Note: the PDK is modified. The flow below ran on ASAP7 with modified .lib files, in which the cells' delays, pin capacitances and power were randomly rescaled. The results are therefore not those of the original ASAP7. The other PDK files (.lef, .gds, wire RC) are unchanged.

===== src/rtl/sha3_sponge_ctrl.sv =====
// Sponge sequencer for Keccak-f[1600]: absorbs 16-bit stream words into rate blocks
// with SHA3 padding, launches one permutation per block and squeezes the digest out.
`timescale 1ns/1ps
module sha3_sponge_ctrl #(
  parameter int unsigned WIDTH  = 16,
  parameter int unsigned ADDR_W = 7
) (
  input  logic              ACLK,
  input  logic              ARESET,
  input  logic [WIDTH-1:0]  TDATA_i,
  input  logic [1:0]        TKEEP_i,
  input  logic [1:0]        TUSER_i,
  input  logic              TLAST_i,
  input  logic              TVALID_i,
  output logic              TREADY_o,
  output logic              blk_we,
  output logic [ADDR_W-1:0] blk_addr,
  output logic [WIDTH-1:0]  blk_data,
  output logic              perm_start,
  output logic              perm_first,
  input  logic              perm_done,
  output logic [ADDR_W-1:0] dig_rd_addr,
  input  logic [WIDTH-1:0]  dig_rd_data,
  output logic [WIDTH-1:0]  TDATA_o,
  output logic              TVALID_o,
  output logic              TLAST_o,
  input  logic              TREADY_i,
  output logic              busy,
  output logic [1:0]        mode_o
);

  typedef enum logic [2:0] {
    S_IDLE, S_ABSORB, S_PAD, S_PERM, S_PERM_WAIT, S_SQUEEZE
  } state_e;

  state_e            state_q, state_d;
  logic [ADDR_W-1:0] cnt_q, cnt_d;
  logic [1:0]        mode_q, mode_d;
  logic              last_q, last_d;
  logic              first_q, first_d;
  logic              pend_q, pend_d;
  logic              padblk_q, padblk_d;
  logic [ADDR_W-1:0] sq_addr_q, sq_addr_d;
  logic              sq_rd_q, sq_rd_d;
  logic              tvalid_q, tvalid_d;
  logic [WIDTH-1:0]  tdata_q, tdata_d;
  logic              tlast_q, tlast_d;

  logic [1:0]        mode_cur;
  logic [ADDR_W-1:0] rate_words, dig_words;
  logic              rate_last, rdy, acc, keep_full;
  logic [WIDTH-1:0]  tail_word, absorb_word, pad_word;

  // Mode is not latched yet while the first word is being accepted.
  assign mode_cur   = (state_q == S_IDLE) ? TUSER_i : mode_q;
  assign rate_words = (mode_cur == 2'd0) ? ADDR_W'(72) :
                      (mode_cur == 2'd1) ? ADDR_W'(68) :
                      (mode_cur == 2'd2) ? ADDR_W'(52) : ADDR_W'(36);
  assign dig_words  = (mode_q == 2'd0) ? ADDR_W'(14) :
                      (mode_q == 2'd1) ? ADDR_W'(16) :
                      (mode_q == 2'd2) ? ADDR_W'(24) : ADDR_W'(32);
  assign rate_last  = (cnt_q == rate_words - ADDR_W'(1));
  assign rdy        = ((state_q == S_IDLE) || (state_q == S_ABSORB)) && !ARESET;
  assign acc        = TVALID_i && rdy;
  assign keep_full  = TKEEP_i[1];

  // A full last word defers the 0x06 pad byte to the next block word.
  assign tail_word   = keep_full  ? TDATA_i :
                       TKEEP_i[0] ? {8'h06, TDATA_i[7:0]} : WIDTH'(16'h0006);
  assign absorb_word = !TLAST_i ? TDATA_i :
                       (tail_word | ((rate_last && !keep_full) ? WIDTH'(16'h8000) : '0));
  assign pad_word    = (pend_q ? WIDTH'(16'h0006) : '0) |
                       (rate_last ? WIDTH'(16'h8000) : '0);

  always_ff @(posedge ACLK or posedge ARESET) begin
    if (ARESET) begin
      state_q   <= S_IDLE;
      cnt_q     <= '0;
      mode_q    <= '0;
      last_q    <= 1'b0;
      first_q   <= 1'b0;
      pend_q    <= 1'b0;
      padblk_q  <= 1'b0;
      sq_addr_q <= '0;
      sq_rd_q   <= 1'b0;
      tvalid_q  <= 1'b0;
      tdata_q   <= '0;
      tlast_q   <= 1'b0;
    end else begin
      state_q   <= state_d;
      cnt_q     <= cnt_d;
      mode_q    <= mode_d;
      last_q    <= last_d;
      first_q   <= first_d;
      pend_q    <= pend_d;
      padblk_q  <= padblk_d;
      sq_addr_q <= sq_addr_d;
      sq_rd_q   <= sq_rd_d;
      tvalid_q  <= tvalid_d;
      tdata_q   <= tdata_d;
      tlast_q   <= tlast_d;
    end
  end

  always_comb begin
    state_d   = state_q;
    cnt_d     = cnt_q;
    mode_d    = mode_q;
    last_d    = last_q;
    first_d   = first_q;
    pend_d    = pend_q;
    padblk_d  = padblk_q;
    sq_addr_d = sq_addr_q;
    sq_rd_d   = sq_rd_q;
    tvalid_d  = tvalid_q;
    tdata_d   = tdata_q;
    tlast_d   = tlast_q;
    unique case (state_q)
      S_IDLE, S_ABSORB: begin
        if (acc) begin
          if (state_q == S_IDLE) begin
            mode_d  = TUSER_i;
            first_d = 1'b1;
          end
          if (rate_last) begin
            state_d  = S_PERM;
            last_d   = TLAST_i && !keep_full;
            padblk_d = TLAST_i && keep_full;
          end else begin
            cnt_d   = cnt_q + ADDR_W'(1);
            state_d = TLAST_i ? S_PAD : S_ABSORB;
            pend_d  = TLAST_i && keep_full;
          end
        end
      end
      S_PAD: begin
        pend_d = 1'b0;
        if (rate_last) begin
          state_d = S_PERM;
          last_d  = 1'b1;
        end else begin
          cnt_d = cnt_q + ADDR_W'(1);
        end
      end
      S_PERM: begin
        first_d = 1'b0;
        state_d = S_PERM_WAIT;
      end
      S_PERM_WAIT: begin
        if (perm_done) begin
          cnt_d = '0;
          if (last_q) begin
            state_d   = S_SQUEEZE;
            sq_addr_d = '0;
            sq_rd_d   = 1'b0;
            tvalid_d  = 1'b0;
          end else if (padblk_q) begin
            state_d  = S_PAD;
            pend_d   = 1'b1;
            padblk_d = 1'b0;
          end else begin
            state_d = S_ABSORB;
          end
        end
      end
      S_SQUEEZE: begin
        // One cycle to present the address, one to capture, then hold until taken.
        if (!tvalid_q && !sq_rd_q) sq_rd_d = 1'b1;
        if (sq_rd_q) begin
          tdata_d  = dig_rd_data;
          tlast_d  = (sq_addr_q == dig_words - ADDR_W'(1));
          tvalid_d = 1'b1;
          sq_rd_d  = 1'b0;
        end
        if (tvalid_q && TREADY_i) begin
          tvalid_d = 1'b0;
          if (tlast_q) begin
            state_d = S_IDLE;
            tlast_d = 1'b0;
          end else begin
            sq_addr_d = sq_addr_q + ADDR_W'(1);
          end
        end
      end
      default: state_d = S_IDLE;
    endcase
  end

  always_comb begin
    TREADY_o    = rdy;
    blk_we      = 1'b0;
    blk_addr    = cnt_q;
    blk_data    = '0;
    if (acc) begin
      blk_we   = 1'b1;
      blk_data = absorb_word;
    end else if (state_q == S_PAD) begin
      blk_we   = 1'b1;
      blk_data = pad_word;
    end
    perm_start  = (state_q == S_PERM);
    perm_first  = (state_q == S_PERM) && first_q;
    dig_rd_addr = (state_q == S_SQUEEZE) ? sq_addr_q : '0;
    TDATA_o     = tdata_q;
    TVALID_o    = tvalid_q;
    TLAST_o     = tlast_q;
    busy        = (state_q != S_IDLE);
    mode_o      = mode_q;
  end

endmodule


===== config.mk =====
export PLATFORM = asap7
export DESIGN_NAME = sha3_sponge_ctrl
export DESIGN_NICKNAME = d
export VERILOG_FILES = /design/src/rtl/sha3_sponge_ctrl.sv
export SDC_FILE = /design/constraint.sdc
export NUM_CORES = 1
export LEC_CHECK = 0
export BUFFER_PORTS_ARGS = -buffer_cell BUFx3_ASAP7_75t_R
export CORE_AREA = 2 2 10.3 12.2
export CORNER = WC
export CTS_BUF_LIST = BUFx16f_ASAP7_75t_R
export DETAILED_ROUTE_END_ITERATION = 16
export DIE_AREA = 0 0 12.3 14.2
export PLACE_DENSITY = 0.8
export SETUP_SLACK_MARGIN = 2.0
export SLEW_MARGIN = 25
export SYNTH_ARGS = -nofsm -noshare
export SYNTH_HDL_FRONTEND = slang
export SYNTH_SLANG_ARGS = --single-unit
export WC_NLDM_LIB_FILES = /design/modified/asap7sc7p5t_AO_RVT_SS_nldm_211120.lib /design/modified/asap7sc7p5t_INVBUF_RVT_SS_nldm_220122.lib /design/modified/asap7sc7p5t_OA_RVT_SS_nldm_211120.lib /design/modified/asap7sc7p5t_SIMPLE_RVT_SS_nldm_211120.lib /design/modified/asap7sc7p5t_SEQ_RVT_SS_nldm_220123.lib

===== constraint.sdc =====
# times in ps, capacitances in fF
create_clock -name ACLK -period 875 [get_ports ACLK]
set_clock_uncertainty 5 [all_clocks]
set_input_delay 131.25 -clock ACLK [delete_from_list [all_inputs] [get_ports ACLK]]
set_output_delay 131.25 -clock ACLK [all_outputs]
set_load 5 [all_outputs]

===== asap7_excerpts/config.mk =====
# From asap7/config.mk (excerpt)
# A value set with ?= is a default, which the design's own settings replace.
export DONT_USE_CELLS          = *x1p*_ASAP7* *xp*_ASAP7*
export DONT_USE_CELLS          += SDF* ICG*
export MIN_ROUTING_LAYER       ?= M2
export MIN_CLK_ROUTING_LAYER   ?= M4
export MAX_ROUTING_LAYER       ?= M7

===== asap7_excerpts/tech.lef =====
# From asap7/lef/asap7_tech_1x_201209.lef (excerpt)
LAYER M2
  TYPE ROUTING ;
  DIRECTION HORIZONTAL ;
  WIDTH 0.018 ;
  PITCH 0.045 0.036 ;
END M2
LAYER M3
  TYPE ROUTING ;
  DIRECTION VERTICAL ;
  PITCH 0.036 ;
  WIDTH 0.018 ;
END M3
LAYER M4
  TYPE ROUTING ;
  DIRECTION HORIZONTAL ;
  PITCH 0.048 ;
  WIDTH 0.024 ;
END M4
LAYER M5
  TYPE ROUTING ;
  DIRECTION VERTICAL ;
  PITCH 0.048 ;
  WIDTH 0.024 ;
END M5
LAYER M6
  TYPE ROUTING ;
  DIRECTION HORIZONTAL ;
  PITCH 0.064 ;
  WIDTH 0.032 ;
END M6
LAYER M7
  TYPE ROUTING ;
  DIRECTION VERTICAL ;
  PITCH 0.064 ;
  WIDTH 0.032 ;
  TYPE ROUTING ;
  DIRECTION VERTICAL ;
END M7
# From asap7/lef/asap7sc7p5t_28_R_1x_220121a.lef (excerpt)
SITE asap7sc7p5t
  CLASS CORE ;
  SIZE 0.054 BY 0.270 ;
END asap7sc7p5t

===== asap7_excerpts/setRC.tcl =====
# From asap7/setRC.tcl (excerpt)
# Resistance in kohm and capacitance in fF, per um of wire. Final timing uses extracted values instead.
set_layer_rc -layer M2 -resistance 4.62311E-02 -capacitance 1.84542E-01
set_layer_rc -layer M3 -resistance 3.63251E-02 -capacitance 1.53955E-01
set_layer_rc -layer M4 -resistance 2.03083E-02 -capacitance 1.89434E-01
set_layer_rc -layer M5 -resistance 1.93005E-02 -capacitance 1.71593E-01
set_layer_rc -layer M6 -resistance 1.18619E-02 -capacitance 1.76146E-01
set_layer_rc -layer M7 -resistance 1.25311E-02 -capacitance 1.47030E-01
set_wire_rc -signal -resistance 3.23151E-02 -capacitance 1.73323E-01
set_wire_rc -clock -resistance 5.13971E-02 -capacitance 1.44549E-01

===== asap7_excerpts/modified/cells.lib =====
/* modified .lib (not the original values) */
/* Excerpt of the modified library that the flow read. It holds, for a selection of cell families,
   the type with the most instances after synthesis of the first run. Some cells of the worst setup
   path after synthesis of the first run are included. Delay tables are given for some arcs of that
   path, cut to the rows and columns near its slews and loads. Further tables are examples, with
   their first few index points only. All files have the units and conditions of the first.
   Everything else is left out. */
/* /design/modified/asap7sc7p5t_AO_RVT_SS_nldm_211120.lib (modified) */
library (asap7sc7p5t_AO_RVT_SS_nldm_211120) {
  delay_model : table_lookup;
  capacitive_load_unit (1,ff);
  leakage_power_unit : "1pW";
  time_unit : "1ps";
  voltage_unit : "1V";
  nom_voltage : 0.63;
  lu_table_template (delay_template_7x7_x1) {
    variable_1 : input_net_transition;
    variable_2 : total_output_net_capacitance;
  }
  cell (AO21x1_ASAP7_75t_R) {
    area : 0.08748;
    leakage_power () {
      value : 861.608;
    }
    pin (Y) {
      direction : output;
      function : "(A1 * A2) + (B)";
      max_capacitance : 46.08;
      timing () {
        related_pin : "A1";
        timing_sense : positive_unate;
        timing_type : combinational;
        cell_rise (delay_template_7x7_x1) {
          index_1 ("5, 10");
          index_2 ("0.72, 1.44, 2.88");
          values ( \
            "24.0398, 29.1553, 38.5801", \
            "25.27, 30.3885, 39.8119" \
          );
        }
      }
    }
    pin (A1) {
      direction : input;
      capacitance : 0.40646;
      rise_capacitance : 0.40646;
      fall_capacitance : 0.400577;
    }
    pin (A2) {
      direction : input;
      capacitance : 0.417319;
      rise_capacitance : 0.417131;
      fall_capacitance : 0.417319;
    }
    pin (B) {
      direction : input;
      capacitance : 0.418021;
      rise_capacitance : 0.415019;
      fall_capacitance : 0.418021;
    }
  }
}
/* /design/modified/asap7sc7p5t_INVBUF_RVT_SS_nldm_220122.lib (modified) */
library (asap7sc7p5t_INVBUF_RVT_SS_nldm_211120) {
  lu_table_template (delay_template_7x7_x1) {
    variable_1 : input_net_transition;
    variable_2 : total_output_net_capacitance;
  }
  power_lut_template (power_template_7x7_x1) {
    variable_1 : input_transition_time;
    variable_2 : total_output_net_capacitance;
  }
  cell (BUFx2_ASAP7_75t_R) {
    area : 0.0729;
    leakage_power () {
      value : 1263.55;
    }
    pin (Y) {
      direction : output;
      function : "A";
      max_capacitance : 92.16;
      timing () {
        related_pin : "A";
        timing_sense : positive_unate;
        timing_type : combinational;
        cell_rise (delay_template_7x7_x1) {
          index_1 ("5, 10, 20");
          index_2 ("1.44, 2.88, 5.76");
          values ( \
            "24.4071, 29.7048, 39.3654", \
            "26.3042, 31.6256, 41.1868", \
            "29.897, 35.1704, 44.8399" \
          );
        }
      }
      internal_power () {
        related_pin : "A";
        rise_power (power_template_7x7_x1) {
          index_1 ("5, 10");
          index_2 ("1.44, 2.88, 5.76");
          values ( \
            "0.115025, 0.120264, 0.124364", \
            "0.113434, 0.118498, 0.122642" \
          );
        }
      }
    }
    pin (A) {
      direction : input;
      capacitance : 0.37481;
      rise_capacitance : 0.37481;
      fall_capacitance : 0.374718;
    }
  }
  cell (INVx1_ASAP7_75t_R) {
    area : 0.04374;
    leakage_power () {
      value : 622.299;
    }
    pin (Y) {
      direction : output;
      function : "!A";
      max_capacitance : 46.08;
      timing () {
        related_pin : "A";
        timing_sense : negative_unate;
        timing_type : combinational;
        cell_rise (delay_template_7x7_x1) {
          index_1 ("5, 10, 20");
          index_2 ("5.76, 11.52, 23.04, 46.08");
          values ( \
            "39.7755, 74.3698, 143.548, 281.828", \
            "41.4546, 76.0348, 145.203, 283.502", \
            "44.8412, 79.4166, 148.629, 286.725" \
          );
        }
      }
    }
    pin (A) {
      direction : input;
      capacitance : 0.439862;
      rise_capacitance : 0.439862;
      fall_capacitance : 0.439365;
    }
  }
}
/* /design/modified/asap7sc7p5t_OA_RVT_SS_nldm_211120.lib (modified) */
library (asap7sc7p5t_OA_RVT_SS_nldm_211120) {
  lu_table_template (delay_template_7x7_x1) {
    variable_1 : input_net_transition;
    variable_2 : total_output_net_capacitance;
  }
  power_lut_template (power_template_7x7_x1) {
    variable_1 : input_transition_time;
    variable_2 : total_output_net_capacitance;
  }
  cell (OA21x2_ASAP7_75t_R) {
    area : 0.10206;
    leakage_power () {
      value : 2320.98;
    }
    pin (Y) {
      direction : output;
      function : "(A1 * B) + (A2 * B)";
      max_capacitance : 92.16;
      timing () {
        related_pin : "A1";
        timing_sense : positive_unate;
        timing_type : combinational;
        cell_rise (delay_template_7x7_x1) {
          index_1 ("5, 10, 20");
          index_2 ("1.44, 2.88");
          values ( \
            "26.8756, 32.0396", \
            "28.2383, 33.4094", \
            "31.3108, 36.4572" \
          );
        }
      }
      internal_power () {
        related_pin : "B";
        when : "(!A1 * A2)";
        rise_power (power_template_7x7_x1) {
          index_1 ("5, 10");
          index_2 ("1.44, 2.88, 5.76");
          values ( \
            "0.176197, 0.183937, 0.191149", \
            "0.173732, 0.181199, 0.188535" \
          );
        }
      }
    }
    pin (A1) {
      direction : input;
      capacitance : 0.353973;
      rise_capacitance : 0.350748;
      fall_capacitance : 0.353973;
    }
    pin (A2) {
      direction : input;
      capacitance : 0.374618;
      rise_capacitance : 0.374618;
      fall_capacitance : 0.37408;
    }
    pin (B) {
      direction : input;
      capacitance : 0.36681;
      rise_capacitance : 0.36681;
      fall_capacitance : 0.362627;
    }
  }
}
/* /design/modified/asap7sc7p5t_SIMPLE_RVT_SS_nldm_211120.lib (modified) */
library (asap7sc7p5t_SIMPLE_RVT_SS_nldm_211120) {
  lu_table_template (delay_template_7x7_x1) {
    variable_1 : input_net_transition;
    variable_2 : total_output_net_capacitance;
  }
  cell (AND2x2_ASAP7_75t_R) {
    area : 0.08748;
    leakage_power () {
      value : 1535.75;
    }
    pin (Y) {
      direction : output;
      function : "(A * B)";
      max_capacitance : 92.16;
      timing () {
        related_pin : "A";
        timing_sense : positive_unate;
        timing_type : combinational;
        cell_rise (delay_template_7x7_x1) {
          index_1 ("40, 80, 160, 320");
          index_2 ("1.44, 2.88, 5.76");
          values ( \
            "32.7806, 37.6997, 46.5019", \
            "39.405, 44.5465, 53.508", \
            "48.7992, 54.1754, 63.3409", \
            "61.2279, 67.1001, 76.6915" \
          );
        }
      }
      timing () {
        related_pin : "B";
        timing_sense : positive_unate;
        timing_type : combinational;
        cell_fall (delay_template_7x7_x1) {
          index_1 ("20, 40, 80");
          index_2 ("1.44, 2.88");
          values ( \
            "29.6636, 33.8003", \
            "36.0006, 40.0616", \
            "45.8051, 50.2389" \
          );
        }
      }
    }
    pin (A) {
      direction : input;
      capacitance : 0.326672;
      rise_capacitance : 0.326672;
      fall_capacitance : 0.319122;
    }
    pin (B) {
      direction : input;
      capacitance : 0.357983;
      rise_capacitance : 0.357618;
      fall_capacitance : 0.357983;
    }
  }
  cell (AND3x1_ASAP7_75t_R) {
    area : 0.08748;
    pin (Y) {
      direction : output;
      function : "(A * B * C)";
      max_capacitance : 46.08;
      timing () {
        related_pin : "A";
        timing_sense : positive_unate;
        timing_type : combinational;
        cell_rise (delay_template_7x7_x1) {
          index_1 ("160, 320");
          index_2 ("2.88, 5.76");
          values ( \
            "71.3683, 88.2094", \
            "88.6424, 105.673" \
          );
        }
      }
    }
    pin (A) {
      direction : input;
      capacitance : 0.400528;
      rise_capacitance : 0.399344;
      fall_capacitance : 0.400528;
    }
    pin (B) {
      direction : input;
      capacitance : 0.373127;
      rise_capacitance : 0.373127;
      fall_capacitance : 0.366448;
    }
    pin (C) {
      direction : input;
      capacitance : 0.37255;
      rise_capacitance : 0.37255;
      fall_capacitance : 0.364581;
    }
  }
  cell (MAJx2_ASAP7_75t_R) {
    area : 0.13122;
    leakage_power () {
      value : 2932.81;
    }
    pin (Y) {
      direction : output;
      function : "(A * B) + (A * C) + (B * C)";
      max_capacitance : 92.16;
      timing () {
        related_pin : "A";
        timing_sense : positive_unate;
        timing_type : combinational;
        cell_rise (delay_template_7x7_x1) {
          index_1 ("5, 10, 20");
          index_2 ("1.44, 2.88");
          values ( \
            "33.2955, 39.4795", \
            "34.8972, 41.0639", \
            "38.2541, 44.4073" \
          );
        }
      }
    }
    pin (A) {
      direction : input;
      capacitance : 0.394675;
      rise_capacitance : 0.394472;
      fall_capacitance : 0.394675;
    }
    pin (B) {
      direction : input;
      capacitance : 0.742823;
      rise_capacitance : 0.736859;
      fall_capacitance : 0.742823;
    }
    pin (C) {
      direction : input;
      capacitance : 0.626661;
      rise_capacitance : 0.626661;
      fall_capacitance : 0.625449;
    }
  }
  cell (NAND2x1_ASAP7_75t_R) {
    area : 0.08748;
    leakage_power () {
      value : 683.333;
    }
    pin (Y) {
      direction : output;
      function : "(!A) + (!B)";
      max_capacitance : 46.08;
      timing () {
        related_pin : "A";
        timing_sense : negative_unate;
        timing_type : combinational;
        cell_rise (delay_template_7x7_x1) {
          index_1 ("5, 10, 20");
          index_2 ("0.72, 1.44, 2.88");
          values ( \
            "15.7, 20.6783, 30.4251", \
            "17.4246, 22.4456, 32.2328", \
            "21.1351, 26.1256, 35.9132" \
          );
        }
      }
    }
    pin (A) {
      direction : input;
      capacitance : 0.841658;
      rise_capacitance : 0.841658;
      fall_capacitance : 0.812102;
    }
    pin (B) {
      direction : input;
      capacitance : 0.841244;
      rise_capacitance : 0.84116;
      fall_capacitance : 0.841244;
    }
  }
  cell (NOR2x1_ASAP7_75t_R) {
    area : 0.08748;
    leakage_power () {
      value : 919.72;
    }
    pin (Y) {
      direction : output;
      function : "(!A * !B)";
      max_capacitance : 46.08;
      timing () {
        related_pin : "A";
        timing_sense : negative_unate;
        timing_type : combinational;
        cell_rise (delay_template_7x7_x1) {
          index_1 ("5, 10");
          index_2 ("0.72, 1.44");
          values ( \
            "16.4547, 21.9419", \
            "18.3806, 23.9085" \
          );
        }
      }
    }
    pin (A) {
      direction : input;
      capacitance : 0.930803;
      rise_capacitance : 0.903961;
      fall_capacitance : 0.930803;
    }
    pin (B) {
      direction : input;
      capacitance : 0.946097;
      rise_capacitance : 0.946097;
      fall_capacitance : 0.944392;
    }
  }
  cell (OR3x1_ASAP7_75t_R) {
    area : 0.08748;
    leakage_power () {
      value : 1369.98;
    }
    pin (Y) {
      direction : output;
      function : "(A) + (B) + (C)";
      max_capacitance : 46.08;
      timing () {
        related_pin : "A";
        timing_sense : positive_unate;
        timing_type : combinational;
        cell_rise (delay_template_7x7_x1) {
          index_1 ("5, 10, 20");
          index_2 ("0.72, 1.44, 2.88");
          values ( \
            "21.1759, 26.5405, 36.8202", \
            "23.0956, 28.4866, 38.8147", \
            "26.924, 32.2864, 42.4972" \
          );
        }
      }
    }
    pin (A) {
      direction : input;
      capacitance : 0.389917;
      rise_capacitance : 0.389917;
      fall_capacitance : 0.389392;
    }
    pin (B) {
      direction : input;
      capacitance : 0.362741;
      rise_capacitance : 0.358059;
      fall_capacitance : 0.362741;
    }
    pin (C) {
      direction : input;
      capacitance : 0.363111;
      rise_capacitance : 0.356768;
      fall_capacitance : 0.363111;
    }
  }
  cell (TIEHIx1_ASAP7_75t_R) {
    area : 0.04374;
    leakage_power () {
      value : 0.86896;
    }
    pin (H) {
      direction : output;
      function : "1";
    }
  }
  cell (XNOR2x2_ASAP7_75t_R) {
    area : 0.16038;
    leakage_power () {
      value : 1935.18;
    }
    pin (Y) {
      direction : output;
      function : "(A * B) + (!A * !B)";
      max_capacitance : 92.16;
      timing () {
        related_pin : "A";
        timing_sense : positive_unate;
        timing_type : combinational;
        when : "B";
        cell_rise (delay_template_7x7_x1) {
          index_1 ("5, 10");
          index_2 ("1.44, 2.88, 5.76");
          values ( \
            "30.2923, 35.8828, 45.5422", \
            "31.5495, 37.1419, 46.8022" \
          );
        }
      }
    }
    pin (A) {
      direction : input;
      capacitance : 0.676643;
      rise_capacitance : 0.676033;
      fall_capacitance : 0.676643;
    }
    pin (B) {
      direction : input;
      capacitance : 0.644093;
      rise_capacitance : 0.644093;
      fall_capacitance : 0.580236;
    }
  }
}
/* /design/modified/asap7sc7p5t_SEQ_RVT_SS_nldm_220123.lib (modified) */
library (asap7sc7p5t_SEQ_RVT_SS_nldm_220123) {
  lu_table_template (delay_template_7x7) {
    variable_1 : input_net_transition;
    variable_2 : total_output_net_capacitance;
  }
  power_lut_template (passive_power_template_7x1) {
    variable_1 : input_transition_time;
  }
  cell (DFFASRHQNx1_ASAP7_75t_R) {
    area : 0.37908;
    leakage_power () {
      value : 3203.51;
    }
    pin (QN) {
      direction : output;
      function : "IQN";
      max_capacitance : 46.08;
      timing () {
        related_pin : "CLK";
        timing_sense : non_unate;
        timing_type : rising_edge;
        cell_rise (delay_template_7x7) {
          index_1 ("5, 10");
          index_2 ("0.72, 1.44");
          values ( \
            "78.4275, 86.8836", \
            "80.3432, 88.8145" \
          );
        }
      }
    }
    pin (CLK) {
      direction : input;
      capacitance : 0.455681;
      rise_capacitance : 0.455681;
      fall_capacitance : 0.455066;
      internal_power () {
        when : "(!D * !RESETN * !SETN * !QN)";
        rise_power (passive_power_template_7x1) {
          index_1 ("5, 10");
          values ( \
            "0.229249, 0.227552" \
          );
        }
      }
    }
    pin (D) {
      direction : input;
      capacitance : 0.554202;
      rise_capacitance : 0.554202;
      fall_capacitance : 0.547778;
    }
    pin (RESETN) {
      direction : input;
      capacitance : 0.739226;
      rise_capacitance : 0.739226;
      fall_capacitance : 0.736119;
    }
    pin (SETN) {
      direction : input;
      capacitance : 1.07773;
      rise_capacitance : 1.07773;
      fall_capacitance : 1.0772;
    }
    ff (IQN,IQNN) {
      clear : "!SETN";
      clocked_on : "CLK";
      next_state : "!D";
      preset : "!RESETN";
    }
  }
}

The following results are with the modified .lib, not the original.
==> Word level (Yosys, flattened, before mapping) <==
Index checks and enable logic that the tools add are counted.
{ "word_totals": {"register_bits": 42, "in_bits": 42, "elab_cells": 142, "out_inout_bits": 55} }
{ "op_classes": {"eq_ne": 24, "n_bitwise": 2, "addsub": 4, "n_mux": 66, "reduce_logical": 34} }
{ "ops": {"columns": ["operator", "n"], "rows": [
  ["$mux W16", 6],
  ["$mux W7", 10],
  ["$mux W1", 25],
  ["$ne A2 B2 Y1 const B", 12],
  ["$mux W3", 7],
  ["$pmux W7 S3", 1],
  ["$mux W6", 3],
  ["$or A16 B16 Y16", 1],
  ["$or A3 B16 Y16", 1],
  ["$pmux W3 S5", 1],
  ["$reduce_and A5 Y1", 3],
  ["$add A7 B1 Y7 const B", 2],
  ["$eq A7 B7 Y1", 2],
  ["$pmux W7 S2", 1],
  ["$mux W11", 1],
  ["$pmux W1 S2", 5],
  ["$reduce_and A3 Y1", 3],
  ["$logic_and A1 B1 Y1", 8],
  ["$mux W2", 4],
  ["$reduce_and A4 Y1", 2],
  ["$reduce_bool A2 Y1", 4],
  ["$sub A6 B1 Y7 const B", 1],
  ["$sub A7 B1 Y7 const B", 1],
  ["$eq A3 B2 Y1 const B", 2],
  ["15 further kinds", 24]
]} }

==> Depth between registers and ports, before layout <==
Gate-level depths: netlist of the first run.
{ "depth": {"depth_word": 13, "ltp_mapped": 10} }

==> Worst setup path after synthesis of the first run <==
Ideal clock, no wire load.
{ "synth_path": {"kind": "in2out", "startpoint": "in ARESET", "endpoint": "out blk_data[15]", "path_buffers": 0, "slack_ps": 156.7, "arrival_time_ps": 582.1, "required_time_ps": 738.8, "path_stages": 6, "cell_sequence": "INVx1 AND3x1 INVx1 AND2x2 INVx1 AND2x2"} }
{ "synth_via": {"elab_chain_len": 4} }
{ "synth_lines": {"columns": ["element", "line", "rtl"], "rows": [
  ["start: declaration", "9", "input logic ARESET,"],
  ["$logic_not A1 Y1 (no source line)", null, null],
  ["$logic_and A1 B1 Y1", "63", "assign rdy = ((state_q == S_IDLE) || (state_q == S_ABSORB)) && !ARESET;"],
  ["$logic_and A1 B1 Y1", "64", "assign acc = TVALID_i && rdy;"],
  ["$mux W16", "194", "if (acc) begin"],
  ["end: declaration", "18", "output logic [WIDTH-1:0] blk_data,"]
]} }
No other way between the ends.

==> Worst setup path in the final report of the first run <==
{ "layout_path": {"startpoint": "reg state_q[1]", "endpoint": "out blk_data[15]"} }
{ "layout_via": {"elab_chain_len": 13, "elab_cells_between_ends": 23, "cone_classes": "1 x add/sub; 5 x eq/ne; 9 x mux; 2 x bitwise; 6 x reduce/logical"} }
{ "layout_lines": {"columns": ["element", "line", "rtl"], "rows": [
  ["start: declaration", "36", "state_e state_q, state_d;"],
  ["start signal: assignment", "90", "state_q <= state_d;"],
  ["$logic_not A3 Y1", "55, 63", null],
  ["$mux W2", null, null],
  ["$eq A2 B2 Y1", "58", "(mode_cur == 2'd2) ? ADDR_W'(52) : ADDR_W'(36);"],
  ["$mux W5", "58", null],
  ["$mux W7", "57", "(mode_cur == 2'd1) ? ADDR_W'(68) :"],
  ["$mux W7", "56", "assign rate_words = (mode_cur == 2'd0) ? ADDR_W'(72) :"],
  ["$sub A7 B1 Y7", "62", "assign rate_last = (cnt_q == rate_words - ADDR_W'(1));"],
  ["$eq A7 B7 Y1", "62", null],
  ["$logic_and A1 B1 Y1", "71", "(tail_word | ((rate_last && !keep_full) ? WIDTH'(16'h8000) : '0));"],
  ["$mux W16", "71", null],
  ["$or A16 B16 Y16", "71", null],
  ["$mux W16", "70", "assign absorb_word = !TLAST_i ? TDATA_i :"],
  ["$mux W16 (*)", "194", null]
]} }
Every way passes the cells marked *; elsewhere a longest branch is shown, timed or not.

==> The excerpt's cells in the synthesized netlist of the first run <==
{ "synth_cell_usage": {"columns": ["lib_cell", "n", "area_um2"], "rows": [
  ["BUFx2", 47, 3.426],
  ["DFFASRHQNx1", 42, 15.921],
  ["INVx1", 39, 1.706],
  ["NAND2x1", 29, 2.537],
  ["OA21x2", 28, 2.858],
  ["AND2x2", 21, 1.837],
  ["AO21x1", 20, 1.750],
  ["AND3x1", 18, 1.575],
  ["OR3x1", 16, 1.400],
  ["NOR2x1", 13, 1.137],
  ["XNOR2x2", 2, 0.321],
  ["MAJx2", 1, 0.131],
  ["TIEHIx1", 1, 0.044],
  ["other types (22)", 65, 7.786],
  ["total", 342, 42.428]
]} }

==> Slew, load and delay along the worst setup path after synthesis of the first run <==
Ideal clock, no wire load.
{ "synth_path_start": {"kind": "in2out", "input_arrival_ps": 131.2} }
{ "synth_arcs": {"columns": ["lib_cell", "pins", "edges", "input_slew_ps", "fanout", "load_fF", "arc_delay_ps"], "rows": [
  ["INVx1", "A to Y", "fall to rise", 0.0, 45, 32.18, 196.7],
  ["AND3x1", "A to Y", "rise to rise", 430.0, 7, 3.12, 102.0],
  ["INVx1", "A to Y", "rise to fall", 52.9, 2, 1.29, 23.5],
  ["AND2x2", "B to Y", "fall to fall", 24.4, 3, 1.56, 31.4],
  ["INVx1", "A to Y", "fall to rise", 14.5, 3, 6.17, 45.4],
  ["AND2x2", "A to Y", "rise to rise", 85.3, 1, 5.00, 51.8]
]} }
{ "synth_capture": {"arrival_time_ps": 582.1, "required_time_ps": 738.8, "slack_ps": 156.7} }

The following results are with the modified .lib, not the original.
==> results.md, run 1 <==
* Clock Tree Root: BUFx16f
* Max Freq at 1.50 GHz
* Synthesis-to-layout area growth at 23.3%
* Clock buffer depth at 2
* CTS Buf Count at 5
* MaxCap Viol Count at 0
* Synth cell types at 35
* Clk Latency, worst-skew pair at 53 ps
* Worst R2R End: sq_addr_q[6]$_DFFE_PP0P_
* Die area at 175 um^2
* Max Fanout on Critical Path at 11
* CP Launch Type: flop
* Core Util, Final at approximately 64%
* Fin crit share at between 70% and 80%
* DRT iter0 DRCs at 61
* Core footprint at 82.0 um^2
* Max IR drop VDD at roughly 1.4 mV
* Flop2flop setup slack at between 300 and 400 ps
* M3 routed wirelength at a little over 400 um
* WS Path Type: reg -> out
* Hold Slack at ~77 ps
* Leak at 449 nW
* First-pass GRT wire length at 1450 um
* Total number of H-tree levels at 2
* Relative slew slack at between 30% and 40%
* Final wirelength at about 910 um
* CP max-delay cell: DFFASRHQNx1
* Cells resized by post-CTS repair at 0
* Worst r2r path cells at 7
* Hold Path Class: reg -> reg
* Drt first pass iters at 2
* Non-filler cells, final at 505
* Vias after detailed routing at 3047
* Fraction of layout cells with a size suffix above 1 at roughly two fifths
* I/O pin count at slightly below 100
* Critical Path Sink Type: primary output
* Top_reg_cell synth: DFFASRHQNx1
* Req. time, crit path at 739 ps
* Minimum clock period at 667 ps
* Clock slew at reported path FFs at 15 ps
* Filler cells at 470
* DIE HEIGHT at roughly 14 um
* Vias in the first global route at a little under 3000
* Worst Hold Path EP: first_q$_DFFE_PP0P_
* Async S/R FF share, synth at between 90% and 100%
* Cell Area, Synth at about 42 um^2
* Unrepaired setup endpoints after global routing: no
* M4 routed WL at 158 um
* Final setup vio count at 0
* Hold Vio Cnt, Final at 0
* Status: completed
* DRT antenna net count at 0
* Row count at 37
* Power Density at ~6000 nW/um^2
* Top cell type's share of synthesized area at between 30 and 40%
* FF-to-FF Start: state_q[0]$_DFFE_PP0P_
* Cell count after placement at between 400 and 500
* WP data arrival at roughly 530 ps
* Initial core utilization at 51.7%
* Worst Tran Pin Value at approximately 220 ps
* WL/cell at between 1.5 and 2 um
* Yosys synthesis warning count at 1
* Worst path cell trace: NAND3x2 -> NOR3x1 -> OR3x1 -> AND4x2 -> AND2x2 -> AO21x1 -> AND2x2 -> BUFx3
* Worst hold stages at 1
* RePlAce Congestion at approximately 0.55
* Setup Buffers After CTS at 0
* Hold Path Origin: first_q$_DFFE_PP0P_
* GR Overflow Total at 0
* Top cells by area, synth: DFFASRHQNx1 (38%), BUFx2 (8.1%), OA21x2 (6.7%)
* Place WS at 260 ps
* Worst setup margin at around 210 ps
* HPWL Detailed at approximately 760 um
* WL M2 at 304 um
* Critical Path Max Stage Delay at roughly 150 ps
* #FFs+latches synth at 42
* Top cell by count, worst path: AND2x2
* Seq/Total Area, Yosys at between 30% and 40%
* Ant diodes at 0
* Synth area leader: DFFASRHQNx1
* CTS Sinks at 42
* Post-route setup TNS at 0 ps
* CTS tree: done
* Die Wd at between 10 and 15 um
* Syn Area/Cell at roughly 0.12 um^2
* Max-slew violation count at 0
* Vias per inst at just over 6
* Hold buffer count at CTS at 0
* Post-route DRC at 0
* Nets@finish at between 400 and 500
* Sequential cell area at about 16 um^2
* Largest net degree at the start of global routing at 46
* PortBufs at 96
* Post-Synthesis Cells at 342
* Area of the multi-input gates at 20.3 um^2
* Gr usage total at under 10%
[logic make-up (layout without fill, tap and decap cells)]
| kind of cell | Yosys count | after routing | synth area share [%] |
|---|---|---|---|
| AO/OA/AOI/OAI | 75 | 75 | 18.7 |
| XOR/XNOR | 4 | 4 | 1.51 |
| other | 1 | 42 | 0.103 |
| buffers and inverters | 97 | 145 | 14.6 |
| adder cells (fa/ha/maj) | 1 | 1 | 0.309 |
| AND/OR/NAND/NOR | 122 | 122 | 27.2 |
| flip-flops | 42 | 42 | 37.5 |
[where the power goes]
part / switching, mW / leakage (nW) / internal, mW
logic: 0.0874 / 346 / 0.0874
clock network: 0.0155 / 24.3 / 0.0262
registers: 0.0211 / 78.7 / 0.0762
[cells in the final DEF (no fill, tap or decap), types with 2 or more instances in the layout]
| cell type | Yosys | final |
|---|---|---|
| TIEHIx1 | 1 | 42 |
| AND4x1 | 7 | 7 |
| XOR2x2 | 2 | 2 |
| OA211x2 | 3 | 3 |
| OR2x2 | 4 | 4 |
| BUFx16f | 0 | 5 |
| NAND2x1 | 29 | 29 |
| AOI21x1 | 3 | 3 |
| OR4x1 | 4 | 4 |
| AND2x2 | 21 | 21 |
| AND3x1 | 18 | 18 |
| INVx3 | 2 | 2 |
| INVx1 | 39 | 38 |
| AO21x1 | 20 | 20 |
| INVx2 | 1 | 3 |
| DFFASRHQNx1 | 42 | 42 |
| NOR3x1 | 4 | 4 |
| OR3x1 | 16 | 16 |
| NOR2x1 | 13 | 13 |
| BUFx3 | 5 | 96 |
| OAI21x1 | 17 | 17 |
| XNOR2x2 | 2 | 2 |
| OA21x2 | 28 | 28 |
[how the worst max path moves through the flow]
stage                      startpoint  slack, ps           end
3_3_place_gp                   ARESET        264  blk_data[15]
2_1_floorplan                  ARESET        157  blk_data[15]
4_1_cts        state_q[1]$_DFFE_PP0P_        209  blk_data[15]
6_report       state_q[1]$_DFFE_PP0P_        208  blk_data[15]
5_1_grt        state_q[1]$_DFFE_PP0P_        192  blk_data[15]
3_5_place_dp                   ARESET        260  blk_data[15]
[cell usage after synthesis (all sizes together) (2+ instances only)]
| cell type | number |
|---|---|
| OR4 | 4 |
| AND4 | 8 |
| AND3 | 18 |
| OR3 | 16 |
| XNOR2 | 2 |
| AOI21 | 3 |
| NOR2 | 13 |
| AO21 | 20 |
| AND2 | 22 |
| OA211 | 3 |
| OAI21 | 17 |
| OR2 | 4 |
| OA21 | 28 |
| BUF | 55 |
| NAND2 | 29 |
| XOR2 | 2 |
| DFFASRHQN | 42 |
| INV | 42 |
| NAND3 | 2 |
| NOR3 | 4 |
[cell type report]
cell class / count / area share (%)
multi-input cells: 202 / 38.7
flip-flops and latches: 42 / 30.4
repair buffers: 97 / 16.3
inverters: 42 / 3.68
clock buffers: 5 / 3.07
well taps: 74 / 4.13
clock inverters: 1 / 0.112
tie cells: 42 / 3.51
[sequential cells by signal, summed over array words and instances, names as in the netlist]
| register | count |
|---|---|
| padblk_q | 1 |
| TDATA_o | 16 |
| sq_rd_q | 1 |
| blk_addr | 7 |
| last_q | 1 |
| mode_o | 2 |
| state_q | 3 |
| TLAST_o | 1 |
| pend_q | 1 |
| first_q | 1 |
| TVALID_o | 1 |
| sq_addr_q | 7 |
[critical path, delay by kind of cell (launching register included)]
| family | cells | cell delay [ps] |
|---|---|---|
| and+or+nand+nor | 6 | 259 |
| AOI/OAI and AO/OA | 1 | 31 |
| DFF | 1 | 150 |
| buffers and inverters | 1 | 34 |
[through the flow]
stage	cell area, um^2	power, mW
finish	52.3	0.314
global route	52.3	0.327
CTS	52.3	0.317
detailed placement	50.6	0.274
global placement	50.6	0.272
floorplan	44.2	0.259
[routing by layer]
| metal | share of wire [%] | global-route usage [%] |
|---|---|---|
| M5 | 4.5 | 2.32 |
| M4 | 17 | 4.87 |
| M3 | 45 | 11.9 |
| M7 | 0 | 0 |
| M6 | 0 | 0 |
| M2 | 33 | 12.6 |
No activity file was read; power rests on OpenSTA's default activity.
==> inputs of run 2 (changes only) <==
--- a/config.mk
+++ b/config.mk
@@ -6,12 +6,12 @@
 export NUM_CORES = 1
 export LEC_CHECK = 0
 export BUFFER_PORTS_ARGS = -buffer_cell BUFx3_ASAP7_75t_R
-export CORE_AREA = 2 2 10.3 12.2
+export CORE_AREA = 2 2 10.7 12.6
 export CORNER = WC
 export CTS_BUF_LIST = BUFx16f_ASAP7_75t_R
 export DETAILED_ROUTE_END_ITERATION = 16
-export DIE_AREA = 0 0 12.3 14.2
-export PLACE_DENSITY = 0.8
+export DIE_AREA = 0 0 12.7 14.6
+export PLACE_DENSITY = 0.77
 export SETUP_SLACK_MARGIN = 2.0
 export SLEW_MARGIN = 25
 export SYNTH_ARGS = -nofsm -noshare
==> constraint.sdc (replaced) <==
# times in ps, capacitances in fF
create_clock -name ACLK -period 580 [get_ports ACLK]
set_clock_uncertainty 5 [all_clocks]
set_input_delay 87 -clock ACLK [delete_from_list [all_inputs] [get_ports ACLK]]
set_output_delay 87 -clock ACLK [all_outputs]
set_load 5 [all_outputs]
The following results are with the modified .lib, not the original.
==> run 2 against run 1 <==
- register-to-register slack worse by 270 ps
- sequential share of layout area is 0.99 points lower
- setup slack worse by 190 ps
- die area is 6.2% higher
- sequential cell count stayed put
- first-iteration DRC count is 16% lower
- clock power is 63% higher
- wire length is 6.7% higher
- combinational power is 65% higher
- sequential power is 46% higher
- utilization is 2.8 points lower
- cell count is 2.8% higher
- critical path type unchanged
- critical endpoint unchanged
- largest cell class unchanged
==> results.md, run 2 (synthesis gave the netlist of run 1 again) <==
* Clock buffer depth at 2 (unchanged)
* Switching Fraction at 39.3% (-0.13 points)
* WL/cell at 1.88 um (+3.8%)
* CTS Buf Count at 5 (unchanged)
* Max reg flops at 16 (unchanged)
* Req. time, crit path at 488 ps (-251 ps)
* Max Freq at 1.77 GHz
* Leak at 476 nW (+5.9%)
* Hold buffer count at CTS at 0 (unchanged)
* Clock slew at reported path FFs at 16 ps (about the same)
* Synthesis-to-layout area growth at 27.4%
* MaxCap Viol Count at 0 (unchanged)
* WP data arrival at 472 ps (-59 ps)
* Relative slew slack at 33.3% (+1.1 points)
* FF-to-FF Start: state_q[0]$_DFFE_PP0P_
* GR Overflow Total at 0 (unchanged)
* Clk Latency, worst-skew pair at 54 ps (about the same)
* Comb pwr share at 58.0% (+2.2 points)
* First-pass GRT wire length at 1550 um (+7.0%)
* Vias per inst at 6.13 (+1.6%)
* Worst R2R End: sq_addr_q[6]$_DFFE_PP0P_
* DRT iter0 DRCs at 51 (-16%)
* Clock network fraction of design power at 13.6% (+0.3 points)
* Top Layer Used: M5
* CP max-delay cell: DFFASRHQNx1
* Critical Path Sink Type: primary output
* WL M2 at 340 um (+12%)
* Final setup vio count at 0 (unchanged)
* Status: completed
* Total number of H-tree levels at 2 (unchanged)
* Vias in the first global route at 3057 (+4.4%)
* Hold Vio Cnt, Final at 0 (unchanged)
* Worst path cell trace: BUFx6f -> AND4x1 -> AO21x1 -> XNOR2x2 -> OAI22x1 -> AND2x4 -> AO21x1 -> AND2x2 -> BUFx3
* Initial core utilization at 47.9% (-3.9 points)
* Tot Pwr at 0.498 mW (+58%)
* Commonest non-fill, non-tap cell in the layout: BUFx3
* I/O pin count at 97 (unchanged)
* Gr usage total at 6.35% (-0.048 points)
* CP Launch Type: flop
* Post-route setup TNS at 0 ps (unchanged)
* M3 routed wirelength at 444 um (+8.8%)
* Pint at 0.302 mW (+59%)
* Power Density at 9210 nW/um^2 (+53%)
* Max IR drop VDD at 2.92 mV (+110%)
* Unrepaired setup endpoints after global routing: no
* Clock Tree Root: BUFx16f
* HPWL Detailed at 792 um (+4.8%)
* Largest net degree at the start of global routing at 36 (-22%)
* Switching power at 0.196 mW (+58%)
* M4 routed WL at 145 um (-8.2%)
* Nets@finish at 484 (+2.1%)
* Worst r2r path cells at 8 (+1)
* DRT antenna net count at 0 (unchanged)
* Die Wd at 12.7 um (+3.3%)
* Critical Path Max Stage Delay at 115 ps (-35 ps)
* Hold Path Class: in -> async
* WS Path Type: reg -> out
* CTS Sinks at 42 (unchanged)
* Fin crit share at roughly 97%
* Flop2flop setup slack at 40 ps (-267 ps)
* Top cell by count, worst path: AO21x1
* PortBufs at 96 (unchanged)
* CTS tree: done
* Sequential power share at 28.5% (-2.5 points)
* Worst setup margin at 16.1 ps (-192 ps)
* Core footprint at 88.6 um^2 (+8.1%)
* Die area at 185 um^2 (+6.2%)
* Fraction of layout cells with a size suffix above 1 at 41.5% (+1.6 points)
* Row count at 38 (+2.7%)
* Max-slew violation count at 0 (unchanged)
* Worst Tran Pin Value at 214 ps (-3.36 ps)
* Drt first pass iters at 4 (+2)
* Crit. Startpoint: state_q[0]$_DFFE_PP0P_
* Max Fanout on Critical Path at 5 (-6)
* Core Util, Final at 61.0% (-2.8 points)
* Ant diodes at 0 (unchanged)
* Minimum clock period at between 500 and 600 ps
* Commonest cells after routing, fill and taps aside: BUFx3 (96), DFFASRHQNx1 (42), TIEHIx1 (42), INVx1 (38), NAND2x1 (29)
* Vias after detailed routing at 3182 (+4.4%)
* Post-route DRC at 0 (unchanged)
* RePlAce Congestion at 0.536 (-2.0%)
* Place WS at 42.0 ps (-218 ps)
* DIE HEIGHT at 14.6 um (+2.8%)
* Final wirelength at 974 um (+6.7%)
==> run 2: cell types whose count changed in the layout (fill, tap and decap cells not counted), sizes merged <==
cell	change
BUF	+10
INV	+2
==> run 2: critical path: cells and delay by family, from the launching register on <==
kind | cells | cell delay (ps)
and+or+nand+nor | 3 | 96
buffers and inverters | 2 | 75
xor gates and xnor gates | 1 | 50
AOI/OAI and AO/OA | 3 | 80
DFF | 1 | 115
==> run 2: per-stage QoR <==
stage | hold WS [ps] | cell area (um^2) | instances
2_1_floorplan | 70.4 | 44.2 | 383
3_3_place_gp | 74.0 | 51.3 | 505
3_5_place_dp | 75.9 | 51.3 | 505
4_1_cts | 44.5 | 53.7 | 517
5_1_grt | 44.8 | 54.1 | 519
6_report | 44.4 | 54.1 | 519
==> run 2: how the worst max path moves through the flow <==
| stage | endpoint | slack, ps | cells past startpoint |
|---|---|---|---|
| after floorplan | blk_data[15] | 71 | 6 |
| after global placement | sq_addr_q[6]$_DFFE_PP0P_ | 51 | 7 |
| after detailed placement | sq_addr_q[6]$_DFFE_PP0P_ | 42 | 7 |
| after CTS | blk_data[15] | 13 | 8 |
| after global routing | blk_data[15] | 2 | 9 |
| final | blk_data[15] | 16 | 9 |
==> run 2: cell type report <==
class	instances	area, um^2
multi-input combinational	202	20.3
sequential	42	15.9
inverter	42	1.92
tap	76	2.22
clock inverter	3	0.248
tie	42	1.84
fill	478	34.6
clock buffer	5	1.60
timing repair buffer	107	10.0
==> run 2: repair_timing <==
| action | in CTS | in global routing |
|---|---|---|
| endpoints found under the setup margin | 1 | 1 |
| resized for setup | 0 | 1 |
| pin swaps | 0 | 2 |
| setup buffers | 4 | 2 |
==> run 2: per-layer routing <==
metal	track usage, %	up-vias
M1	-	1239
M2	12.6	1689
M3	12.2	213
M4	4.11	41
M5	2.22	0
M6	0	0
M7	0	-
==> run 2: power groups by stage <==
stage | clock (mW) | combinational, mW | sequential, mW
floorplan | 0 | 0.254 | 0.135
global placement | 0 | 0.273 | 0.144
detailed placement | 0 | 0.275 | 0.145
CTS | 0.0683 | 0.285 | 0.142
global route | 0.0712 | 0.302 | 0.144
finish | 0.0676 | 0.289 | 0.142
==> inputs of run 3 (changes only) <==
--- a/config.mk
+++ b/config.mk
@@ -6,12 +6,13 @@
 export NUM_CORES = 1
 export LEC_CHECK = 0
 export BUFFER_PORTS_ARGS = -buffer_cell BUFx3_ASAP7_75t_R
-export CORE_AREA = 2 2 10.7 12.6
+export CORE_AREA = 2 2 11.2 13.2
 export CORNER = WC
 export CTS_BUF_LIST = BUFx16f_ASAP7_75t_R
 export DETAILED_ROUTE_END_ITERATION = 16
-export DIE_AREA = 0 0 12.7 14.6
-export PLACE_DENSITY = 0.77
+export DIE_AREA = 0 0 13.2 15.2
+export PLACE_DENSITY = 0.71
+export RECOVER_POWER = 50
 export SETUP_SLACK_MARGIN = 2.0
 export SLEW_MARGIN = 25
 export SYNTH_ARGS = -nofsm -noshare
The following results are with the modified .lib, not the original.
==> run 3 against run 2 <==
- total power is 2.9% lower
- critical path depth unchanged
- wire length grew 1.0%
- critical path type unchanged
- largest cell class unchanged
==> results.md, run 3 (synthesis gave the netlist of run 1 again) <==
* M3 routed wirelength at 444 um (unchanged)
* Row count at 40 (+5.3%)
* Hold buffer count at CTS at 0 (unchanged)
* DIE HEIGHT at 15.2 um (+4.1%)
* MaxCap Viol Count at 0 (unchanged)
* Clock slew at reported path FFs at 17 ps (about the same)
* Max-slew violation count at 0 (unchanged)
* Post-route setup TNS at 0 ps (unchanged)
* Fraction of layout cells with a size suffix above 1 at 40.9% (-0.63 points)
* Final setup vio count at 0 (unchanged)
* Die Wd at 13.2 um (+3.9%)
* GR Layer Usage M4 at 4.51% (+0.40 points)
* Ant diodes at 0 (unchanged)
* Core footprint at 98.6 um^2 (+11%)
* DRT antenna net count at 0 (unchanged)
* Synthesis-to-layout area growth at 25.5%
* Hold Vio Cnt, Final at 0 (unchanged)
* Post-route DRC at 0 (unchanged)
* Total number of H-tree levels at 2 (unchanged)
* Unrepaired setup endpoints after global routing: no
* Final instance area at 53.3 um^2 (-1.5%)
* Max Fanout on Critical Path at 6 (+1)
* RePlAce Congestion at 0.546 (+1.9%)
* Area of the multi-input gates at 20.3 um^2 (-0.29%)
* DRT iter0 DRCs at 68 (+33%)
* GR Overflow Total at 0 (unchanged)
* Largest net degree at the start of global routing at 36 (unchanged)
* WL M2 at 333 um (-2.1%)
* HPWL Detailed at 809 um (+2.1%)
* Clock Tree Root: BUFx16f
* Nets@finish at 482 (-0.41%)
* CP Launch Type: flop
* Cells resized by post-CTS repair at 0 (unchanged)
* Die area at 201 um^2 (+8.2%)
* Relative slew slack at 27.0% (-6.2 points)
* Initial core utilization at 43.0% (-4.8 points)
* Filler cells at 565 (+18%)
* CTS tree: done
* Max Freq at 1.78 GHz (+0.38%)
* Leak at 457 nW (-3.9%)
* Sequential cell area at 15.9 um^2 (unchanged)
* GR peak layer: M2
* Critical Path Sink Type: primary output
* WS Path Type: reg -> out
* CTS Buf Count at 5 (unchanged)
* WP data arrival at 470 ps (-2 ps)
* Fin crit share at 96.9% (-0.37 points)
* Req. time, crit path at 488 ps (about the same)
* I/O pin count at 97 (unchanged)
* Max reg flops at 16 (unchanged)
* Clk Latency, worst-skew pair at 54 ps (about the same)
* Vias after detailed routing at 3142 (-1.3%)
* Worst Tran Pin Value at 234 ps (+19.9 ps)
* Vias in the first global route at 2870 (-6.1%)
* GR Util M2 at 10.9% (-1.7 points)
* Commonest non-fill, non-tap cell in the layout: BUFx3
* Drt first pass iters at 4 (unchanged)
* M3 Usage GRT at 10.7% (-1.4 points)
* Clock buffer depth at 2 (unchanged)
* Final wirelength at 984 um (+1.0%)
* WL/cell at 1.89 um (+0.83%)
* PortBufs at 96 (unchanged)
* Hold Path Class: in -> reg
* DP Area at 51.5 um^2 (+0.51%)
* Gr usage total at 5.77% (-0.57 points)
* Commonest cells after routing, fill and taps aside: BUFx3 (70), DFFASRHQNx1 (42), TIEHIx1 (42), INVx1 (39), NAND2x1 (29)
* Status: completed
* CTS Sinks at 42 (unchanged)
* First-pass GRT wire length at 1510 um (-2.3%)
* M4 routed WL at 156 um (+7.6%)
* Vias per inst at 6.04 (-1.4%)
* Minimum clock period at 562 ps (-2.12 ps)
* Power Density at 9070 nW/um^2 (-1.5%)
* Max IR drop VDD at 2.97 mV (+2.0%)
-- run 3: changes by cell type in the layout (fill, tap and decap cells not counted), sizes merged --
cell and change:
BUF -2, INV -1
-- run 3: power breakdown --
group          internal (mW)  switching [mW]
Clock                 0.0404          0.0247
Combinational          0.136           0.141
Sequential             0.115          0.0256
-- run 3: per-layer routing --
metal  share of wire, %  up-vias
M6                    0        0
M3                   45      182
M2                   34     1688
M4                   16       38
M1                    -     1234
M7                    0        -
M5                  5.0        0
-- run 3: path summary, 6_finish.rpt --
kind / startpoint / to / slack, ps / cells past startpoint
max: state_q[0]$_DFFE_PP0P_ / blk_data[15] / 18 / 9
min in group asynchronous: ARESET / state_q[1]$_DFFE_PP0P_ / 63 / 2
min: dig_rd_data[6] / TDATA_o[6]$_DFFE_PP0P_ / 57 / 2
min reg2reg: first_q$_DFFE_PP0P_ / first_q$_DFFE_PP0P_ / 76 / 1
max reg2reg: state_q[0]$_DFFE_PP0P_ / sq_addr_q[6]$_DFFE_PP0P_ / 65 / 7
max in group asynchronous: ARESET / blk_addr[6]$_DFFE_PP0P_ / 320 / 3
-- run 3: area by class of cell --
type	instances	share of cell area [%]
multi-input cells	202	38.0
flip-flops and latches	42	29.9
repair buffers	105	17.4
well taps	80	4.38
inverters	42	3.59
tie cells	42	3.45
clock buffers	5	3.01
clock inverters	2	0.274
-- run 3: metrics by stage --
stage | instances | total power [mW] | setup slack (ps) | hold slack, ps | utilization (%)
2_1_floorplan | 383 | 0.390 | 71.2 | 70.4 | -
3_3_place_gp | 510 | 0.419 | 80.5 | 74.4 | 52.3
3_5_place_dp | 510 | 0.422 | 72.4 | 75.5 | 52.3
4_1_cts | 517 | 0.488 | 13.7 | 41.3 | 54.1
5_1_grt | 520 | 0.503 | 0.978 | 55.6 | 54.0
6_report | 520 | 0.483 | 18.3 | 57.4 | 54.0
-- run 3: timing repair --
| item | in CTS | in global routing |
|---|---|---|
| endpoints found under the setup margin | 0 | 1 |
| hold endpoints to repair | 0 | 0 |
| setup buffers | 0 | 3 |
-- run 3: worst max-delay path, cell delays in order (launching register included) --
cell	delay [ps]
DFFASRHQNx1	112
BUFx6f	43
AND4x1	38
AO21x1	25
XNOR2x2	49
OAI22x1	26
AND2x2	37
AO21x1	26
AND2x2	23
BUFx3	33
